===== src/rtl/sreg_rotator8.sv =====
// Parallel-load rotator register: load, rotate right/left by one bit, or hold.
// Latency: one clock from sampling edge to Q; no combinational input->Q path.
// Backpressure: none; accepts one operation every cycle.
module sreg_rotator8 #(
    parameter int WIDTH = 8
) (
    input  logic             sys_clk,
    input  logic             sys_rst_n,
    input  logic             load,
    input  logic [1:0]       en,
    input  logic [WIDTH-1:0] D,
    output logic [WIDTH-1:0] Q
);

    logic [WIDTH-1:0] q_reg;
    logic [WIDTH-1:0] q_nxt;

    // Load beats any rotate; unknown or both-set rotate controls fall to hold.
    always_comb begin
        q_nxt = q_reg;
        if (load) begin
            q_nxt = D;
        end else begin
            case (en)
                2'b01:   q_nxt = {q_reg[0], q_reg[WIDTH-1:1]};
                2'b10:   q_nxt = {q_reg[WIDTH-2:0], q_reg[WIDTH-1]};
                default: q_nxt = q_reg;
            endcase
        end
    end

    always_ff @(posedge sys_clk or negedge sys_rst_n) begin
        if (!sys_rst_n) begin
            q_reg <= '0;
        end else begin
            q_reg <= q_nxt;
        end
    end

    assign Q = q_reg;

endmodule


===== config.mk =====
export PLATFORM = ihp-sg13g2
export DESIGN_NAME = sreg_rotator8
export DESIGN_NICKNAME = d
export VERILOG_FILES = /design/src/rtl/sreg_rotator8.sv
export SDC_FILE = /design/constraint.sdc
export NUM_CORES = 1
export LEC_CHECK = 0
export BUFFER_PORTS_ARGS = -buffer_cell sg13g2_buf_2
export CAP_MARGIN = 20
export CORE_AREA = 17 17 80 83
export CTS_BUF_LIST = sg13g2_buf_8
export DETAILED_ROUTE_END_ITERATION = 10
export DIE_AREA = 0 0 97 100
export PLACE_DENSITY = 0.46
export REMOVE_ABC_BUFFERS = 1
export SYNTH_ARGS = -nofsm -noshare
export SYNTH_HDL_FRONTEND = slang
export SYNTH_SLANG_ARGS = --single-unit
export TNS_END_PERCENT = 30

===== constraint.sdc =====
create_clock -name sys_clk -period 1.85 [get_ports sys_clk]
set_input_delay 0.37 -clock sys_clk [delete_from_list [all_inputs] [get_ports sys_clk]]
set_output_delay 0.37 -clock sys_clk [all_outputs]
set_load 0.005 [all_outputs]

==> run_results.csv, run 1 <==
group,metric,value,unit
synthesis,synth_xor_area_share,1.87,%
global_routing,grt_max_degree,9,
critical_path,crit_path_start_kind,"primary input",
power_and_ir_drop,power_switching,0.0879,mW
clock_tree,cts_tree,"built",
timing,final-max-slew-violation-count,0,
floorplan,start_util,20.6,%
synthesis,synth_comb_area_leader,"compound AO/OA/AOI/OAI gates",
hold_path,worstHoldStart,"Q[4]",
synthesis,synth.area.mux_share,0,%
timing,finalCriticalPeriod,0.971,ns
timing,tightest_slew,0.361,ns
global_routing,grt_use_total,3.12,%
timing,hold_violations,0,
finish,fin_area,1030,um2
flow_run,max-cap-violations,0,
critical_path,critPathKind,"in2reg",
synthesis,seq_area_frac_synth,50.4,%
synthesis,syn_avg_cell_area,16.9,um2
synthesis,ys_ff_latch,8,
timing,rsz0062_at_grt,"no",
placement,gp_congestion,0.536,
global_routing,grt_pass1_wl,3090,um
power_and_ir_drop,power_density,486,nW/um2
detailed_routing,viasPerCell,6.26,
synthesis,synth_top_cell_by_area,"dfrbpq_1",
synthesis,synth_top_area_share,50.4,%
power_and_ir_drop,ir_drop,2.59,mV
critical_path,r2r_end,"Q[7]",
synthesis,synth_cell_type_count,7,
critical_path,cp-endpoint,"Q[5]",
synthesis,yosys.area_share.simple,12.6,%
timing,drv_fanout,0,
detailed_routing,ant_nets,0,
hold_path,hp-class,"reg2reg",
power_and_ir_drop,p_comb_share,13.0,%
global_routing,grt_pass1_vias,483,
run_status,status,"completed",
synthesis,synth_most_common_cell,"a22oi_1",
power_and_ir_drop,p_leak,174,nW
finish,largest_reg_flops,8,
power_and_ir_drop,intPower,0.410,mW
synthesis,netlist_area,778,um2
timing,finalClockSkew,0.000342,ns
placement,place_area,954,um2
timing,max_slew_margin,85.6,%
synthesis,yosys-top-cells-area,"dfrbpq_1, a22oi_1, nor2b_1",
critical_path,r2r-start,"Q[7]",
clock_tree,clock_path_buffers,2,
detailed_routing,drc,0,
clock_tree,cts_sinks,8,
finish,final_nets,84,
timing,min_period_over_period,52.5,%
global_routing,grt_antenna_before_repair,0,
critical_path,r2r_cells,3,
synthesis,synth_flop_cell,"dfrbpq_1",
critical_path,rrSetupSlack,1.28,ns
finish,drive_gt1_share,36.2,%
placement,dp_hpwl,1550,um
clock_tree,cts_resized,0,
clock_tree,numCtsBuffers,3,
floorplan,dieArea,9700,um2
hold_path,worstHoldPathCells,2,
detailed_routing,first_iter_violations,29,
timing,fin_setup_tns,0,ns
power_and_ir_drop,pwr-share-clk,33.1,%
detailed_routing,wirelength,1940,um
critical_path,worst_ep_arrival_time,0.97,ns
detailed_routing,wl_per_cell,28.1,um
critical_path,endpoint_kind,"flop",
floorplan,ios,21,
floorplan,dieHeight,100,um
critical_path,cp_max_fo,8,
detailed_routing,dr.pass1.iters,4,
detailed_routing,dr_total_vias,432,
floorplan,nWellTaps,0,
floorplan,fp.dieW,97,um
synthesis,yosysWarnings,1,
finish,stdcell_count,69,
critical_path,critPathLaunch,"load",
finish,syn_to_final_growth,31.7,%
synthesis,synth_common_cells,"a22oi_1, dfrbpq_1, nor2b_1, o21ai_1, buf_2",
clock_tree,cts_root_buf,"buf_8",
power_and_ir_drop,seqPwrFrac,53.9,%
timing,fmax,1030,MHz
clock_tree,cts_htree_levels,1,
clock_tree,insertion_delay,0.12,ns
clock_tree,postCtsHoldBufs,0,
power_and_ir_drop,switching_share,17.6,%
synthesis,synth-compound-area-share,31.6,%
finish,n_antenna_cell,0,
placement,placed_cells,66,
critical_path,cp.required,1.85,ns
clock_tree,postCtsSetupBuffers,0,
placement,numPortBuffers,20,
timing,setup_viol,0,
floorplan,coreArea,3770,um2
floorplan,rows,16,
clock_tree,clkTransAtPathRegs,0.02,ns
synthesis,synthCells,46,
global_routing,grt-ovfl-total,0,
## cells by family (layout without fill, tap and decap cells)
group	count (synthesis)	after routing
compound gates	24	24
xor+xnor	1	1
buf+inv	3	26
flops	8	8
simple gates	10	10
## power by group through the flow
| stage | clock [mW] | combinational, mW | sequential (mW) |
|---|---|---|---|
| final | 0.165 | 0.0648 | 0.269 |
| after global routing | 0.173 | 0.0720 | 0.272 |
| after CTS | 0.167 | 0.0657 | 0.270 |
| after detailed placement | 0 | 0.0655 | 0.271 |
| after global placement | 0 | 0.0651 | 0.272 |
| after floorplan | 0 | 0.0287 | 0.267 |
## routing by layer
metal | share of wire [%] | wire length, um | up-vias | GRT usage [%]
Metal5 | 0 | 0 | - | 0
Metal4 | 0 | 0 | 0 | 0
Metal3 | 54 | 1040 | 0 | 5.92
Metal2 | 46 | 897 | 201 | 6.61
Metal1 | - | - | 231 | -
## area by class of cell
type	count	area, um2
Sequential cell	8	392
Timing Repair Buffer	23	203
Clock buffer	3	70.8
Multi-Input combinational cell	35	359
Fill cell	275	2750
## layout by cell type (no fill, tap or decap)
cell      synthesis  layout
buf_1             0       3
buf_8             0       3
xnor2_1           1       1
a22oi_1          16      16
nor2b_1           8       8
o21ai_1           8       8
dfrbpq_1          8       8
nor2b_2           2       2
buf_2             3      20
## stage by stage
step / util (%) / total power, mW / worst slack (ns) / hold slack (ns)
final: 27.2 / 0.498 / 0.879 / 0.363
after global routing: 27.2 / 0.517 / 0.820 / 0.386
after CTS: 27.2 / 0.503 / 0.898 / 0.364
after detailed placement: 25.3 / 0.337 / 0.768 / 0.357
after global placement: 25.3 / 0.337 / 0.777 / 0.358
after floorplan: - / 0.296 / 1.02 / 0.334
## worst max-delay path, cell delays in order
cell and delay (ns):
buf_2 0.06, buf_1 0.15, buf_1 0.19, nor2b_1 0.06, a22oi_1 0.08, o21ai_1 0.06
## how the worst min path moves through the flow
stage | endpoint | slack [ns]
2_1_floorplan | Q[0] | 0.33
3_3_place_gp | Q[4] | 0.36
3_5_place_dp | Q[4] | 0.36
4_1_cts | Q[4] | 0.36
5_1_grt | Q[3] | 0.39
6_report | Q[3] | 0.36
(Power assumes the default switching activity.)
==> inputs of run 2 (changes only) <==
Clock period 1.85 ns to 0.9 ns, I/O delays scaled along.
==> run_results.csv, run 2 (synthesis gave the netlist of run 1 again) <==
group,metric,value,unit
run_status,status,"completed",
critical_path,endpoint_kind,"flop",
finish,mostFrequentLayoutCell,"buf_2",
detailed_routing,ant_nets,0,
critical_path,critPathKind,"in2reg",
timing,finalClockSkew,0.00167,ns
flow_run,max-cap-violations,0,
critical_path,worst_ep_arrival_time,0.74,ns
power_and_ir_drop,power_switching,0.184,mW
critical_path,r2r_end,"Q[2]",
detailed_routing,dr_total_vias,426,
finish,final_nets,85,
timing,fin_ws,0.146,ns
clock_tree,insertion_delay,0.12,ns
clock_tree,clkTransAtPathRegs,0.02,ns
detailed_routing,dr.pass1.iters,4,
power_and_ir_drop,switching_share,17.9,%
clock_tree,postCtsHoldBufs,0,
floorplan,nWellTaps,0,
clock_tree,cts_htree_levels,1,
detailed_routing,wl_per_cell,28.3,um
power_and_ir_drop,pwr-share-clk,33.1,%
detailed_routing,route.metal4.wl,19,um
detailed_routing,drc,0,
timing,finalCriticalPeriod,0.754,ns
critical_path,r2r-start,"Q[2]",
power_and_ir_drop,p_leak,174,nW
power_and_ir_drop,p_comb_share,13.1,%
critical_path,cp.required,0.89,ns
detailed_routing,dr_wl_metal3,1030,um
timing,drv_fanout,0,
timing,fin_setup_tns,0,ns
clock_tree,clock_path_buffers,2,
timing,tightest_slew,0.366,ns
timing,final-max-slew-violation-count,0,
timing,whs,0.244,ns
clock_tree,cts_root_buf,"buf_8",
finish,drive_gt1_share,37.1,%
timing,max_slew_margin,85.4,%
timing,fmax,1330,MHz
global_routing,grt_use_total,3.18,%
global_routing,grt_max_degree,9,
critical_path,r2r_cells,3,
finish,n_antenna_cell,0,
global_routing,grt_pass1_wl,3100,um
timing,rsz0062_at_grt,"no",
critical_path,cp_max_fo,8,
power_and_ir_drop,power_density,995,nW/um2
finish,syn_to_final_growth,32.9,%
timing,min_period_over_period,83.8,%
hold_path,hp-class,"in2reg",
power_and_ir_drop,intPower,0.845,mW
detailed_routing,wirelength,1980,um
timing,setup_viol,0,
clock_tree,cts_sinks,8,
global_routing,grt-ovfl-total,0,
placement,numPortBuffers,20,
power_and_ir_drop,seqPwrFrac,53.8,%
floorplan,coreArea,3770,um2
finish,fin_area,1030,um2
placement,dp_hpwl,1550,um
power_and_ir_drop,ir_drop,5.43,mV
timing,hold_violations,0,
global_routing,grt_pass1_vias,476,
finish,largest_reg_flops,8,
floorplan,start_util,20.6,%
clock_tree,numCtsBuffers,3,
detailed_routing,first_iter_violations,42,
global_routing,grt_antenna_before_repair,0,
detailed_routing,viasPerCell,6.09,
critical_path,rrSetupSlack,0.31,ns
floorplan,fp.dieW,97,um
clock_tree,cts_resized,0,
critical_path,critPathLaunch,"en[0]",
placement,dp_slack,0.0361,ns
floorplan,dieHeight,100,um
placement,gp_congestion,0.535,
critical_path,cp-endpoint,"Q[2]",
clock_tree,cts_tree,"built",
placement,place_area,963,um2
critical_path,crit_path_start_kind,"primary input",
detailed_routing,wl_metal2,934,um
finish,final_cell_mix,"buf_2, a22oi_1, dfrbpq_1, nor2b_1, o21ai_1",
clock_tree,postCtsSetupBuffers,0,
floorplan,ios,21,
floorplan,rows,16,
floorplan,dieArea,9700,um2
-- run 2: changes by cell type in the layout (fill, tap and decap cells not counted) --
| cell | change |
|---|---|
| buf_2 | +1 |
-- run 2: through the flow --
stage                     total power [mW]  std cells  utilization [%]
after CTS                             1.04         70             27.4
final                                 1.03         70             27.4
after global routing                  1.08         70             27.4
after detailed placement             0.695         67             25.5
after floorplan                      0.609         43                -
after global placement               0.693         67             25.5
-- run 2: worst min-delay path by stage --
stage          startpoint   end  slack, ns  cells after the start
6_report             load  Q[3]       0.24                      2
5_1_grt              load  Q[3]       0.26                      2
4_1_cts              load  Q[3]       0.24                      2
3_5_place_dp         Q[0]  Q[7]       0.36                      2
3_3_place_gp         Q[0]  Q[7]       0.36                      2
2_1_floorplan        load  Q[0]       0.26                      1
-- run 2: power by group through the flow --
stage	combinational (mW)	clock, mW	sequential, mW
after detailed placement	0.137	0	0.558
after floorplan	0.0591	0	0.550
after CTS	0.137	0.350	0.555
after global routing	0.150	0.374	0.560
final	0.135	0.341	0.553
after global placement	0.135	0	0.558
-- run 2: area by class of cell --
type                            count  area (um2)
Multi-Input combinational cell     35         359
Fill cell                         270        2740
Clock buffer                        3        70.8
Sequential cell                     8         392
Timing Repair Buffer               24         212
-- run 2: layer usage --
layer | up-vias | GRT usage (%) | share of wire (%)
Metal1 | 233 | - | -
Metal2 | 186 | 6.82 | 47
Metal3 | 7 | 5.96 | 52
Metal4 | 0 | 0 | 0.96
Metal5 | - | 0 | 0
-- run 2: worst max-delay path, stage by stage --
cell	delay, ns
buf_2	0.07
xnor2_1	0.30
a22oi_1	0.12
o21ai_1	0.06
==> inputs of run 3 (changes only) <==
Clock period 0.9 ns to 0.8 ns, I/O delays scaled along.
==> run_results.csv, run 3 (synthesis gave the netlist of run 1 again) <==
group,metric,value,unit
run_status,status,"completed",
power_and_ir_drop,finalPower,1.16,mW
clock_tree,cts_htree_levels,1,
timing,fmax,1600,MHz
hold_path,worstHoldEndpoint,"Q[2]",
critical_path,endpoint_kind,"flop",
power_and_ir_drop,intPower,0.953,mW
timing,hold_violations,0,
floorplan,fp.dieW,97,um
floorplan,rows,16,
finish,stdcell_count,71,
power_and_ir_drop,seqPwrFrac,53.7,%
global_routing,grt_pass1_wl,2940,um
power_and_ir_drop,pwr-share-clk,33.1,%
floorplan,dieHeight,100,um
finish,n_antenna_cell,0,
global_routing,grt_max_degree,9,
clock_tree,cts_tree,"built",
timing,fin_ws,0.175,ns
timing,finalCriticalPeriod,0.625,ns
power_and_ir_drop,switching_share,18.0,%
clock_tree,cts_root_buf,"buf_8",
critical_path,crit_path_top_delay_cell,"nor2b_2",
critical_path,worstPathCellList,"buf_2 > nor2b_2 > a22oi_1 > o21ai_1",
finish,final_nets,86,
clock_tree,numCtsBuffers,3,
placement,dp_hpwl,1540,um
placement,numPortBuffers,20,
clock_tree,cts_sinks,8,
critical_path,cpPeakStageDelay,0.19,ns
timing,rsz0062_at_grt,"no",
timing,max_slew_margin,93.4,%
clock_tree,postCtsHoldBufs,0,
global_routing,grt_antenna_before_repair,0,
critical_path,r2r_end,"Q[2]",
detailed_routing,wirelength,1960,um
critical_path,r2r-start,"Q[2]",
finish,syn_to_final_growth,34.0,%
hold_path,worstHoldPathCells,2,
detailed_routing,wl_per_cell,27.6,um
global_routing,grt_pass1_vias,461,
floorplan,coreArea,3770,um2
finish,mostFrequentLayoutCell,"buf_2",
global_routing,grt_use_total,3.09,%
floorplan,dieArea,9700,um2
critical_path,crit_path_start_kind,"primary input",
placement,gp_congestion,0.533,
timing,final-max-slew-violation-count,0,
power_and_ir_drop,power_switching,0.209,mW
floorplan,start_util,20.6,%
flow_run,max-cap-violations,0,
placement,placed_cells,68,
finish,fin_area,1040,um2
critical_path,cp_max_fo,8,
clock_tree,cts_resized,0,
hold_path,worstHoldStart,"load",
critical_path,crit_buf_inv,1,
finish,largest_reg_flops,8,
placement,place_area,973,um2
clock_tree,postCtsSetupBuffers,0,
timing,tightest_slew,0.164,ns
critical_path,worst_ep_arrival_time,0.62,ns
critical_path,r2r_cells,3,
finish,nFillCells,266,
critical_path,critPathKind,"in2reg",
timing,drv_fanout,0,
detailed_routing,first_iter_violations,16,
finish,drive_gt1_share,38.0,%
clock_tree,clock_path_buffers,2,
timing,fin_setup_tns,0,ns
timing,setup_viol,0,
critical_path,cp.required,0.80,ns
detailed_routing,drc,0,
power_and_ir_drop,ir_drop,4.40,mV
timing,min_period_over_period,78.1,%
detailed_routing,ant_nets,0,
power_and_ir_drop,p_comb_share,13.2,%
power_and_ir_drop,p_leak,175,nW
power_and_ir_drop,power_density,1110,nW/um2
hold_path,hp-class,"in2reg",
detailed_routing,dr.pass1.iters,2,
detailed_routing,viasPerCell,6.04,
clock_tree,clkTransAtPathRegs,0.02,ns
floorplan,ios,21,
global_routing,grt-ovfl-total,0,
critical_path,cp_top_family,"simple AND/OR/NAND/NOR gates",
critical_path,rrSetupSlack,0.23,ns
floorplan,nWellTaps,0,
detailed_routing,dr_total_vias,429,
placement,dp_slack,0.0541,ns
clock_tree,insertion_delay,0.12,ns
finish,final_cell_mix,"buf_2, a22oi_1, dfrbpq_1, nor2b_1, o21ai_1",
timing,finalClockSkew,0.000517,ns
[run 3: cell count changes in the layout (fill, tap and decap cells not counted)]
| cell | previous run | this run |
|---|---|---|
| buf_2 | 21 | 22 |
[run 3: layout make-up]
cell class / instances / area (um2) / area share [%]
Sequential cell: 8 / 392 / 37.6
Multi-Input combinational cell: 35 / 359 / 34.4
Timing Repair Buffer: 25 / 221 / 21.2
Clock buffer: 3 / 70.8 / 6.78
[run 3: power by group through the flow]
stage	sequential [mW]	combinational, mW	clock (mW)
5_1_grt	0.630	0.169	0.415
3_3_place_gp	0.629	0.156	0
4_1_cts	0.626	0.157	0.396
6_report	0.624	0.154	0.385
3_5_place_dp	0.629	0.157	0
2_1_floorplan	0.619	0.0664	0
[run 3: worst max path at each step]
stage,startpoint,to,depth (start not counted)
2_1_floorplan,en[0],Q[0],3
4_1_cts,Q[2],Q[2],1
3_3_place_gp,en[1],Q[6],4
5_1_grt,en[1],Q[3],4
3_5_place_dp,en[0],Q[3],4
6_report,en[1],Q[3],4
[run 3: through the flow]
step | utilization (%) | hold slack [ns]
2_1_floorplan | - | 0.242
3_3_place_gp | 25.8 | 0.363
3_5_place_dp | 25.8 | 0.358
4_1_cts | 27.6 | 0.240
5_1_grt | 27.6 | 0.248
6_report | 27.6 | 0.242
[run 3: metal layers]
metal / wire (um) / share of wire (%) / GRT usage (%) / up-vias
Metal1: - / - / - / 234
Metal4: 4 / 0.20 / 0 / 0
Metal5: 0 / 0 / 0 / -
Metal2: 921 / 47 / 6.82 / 193
Metal3: 1030 / 53 / 5.66 / 2
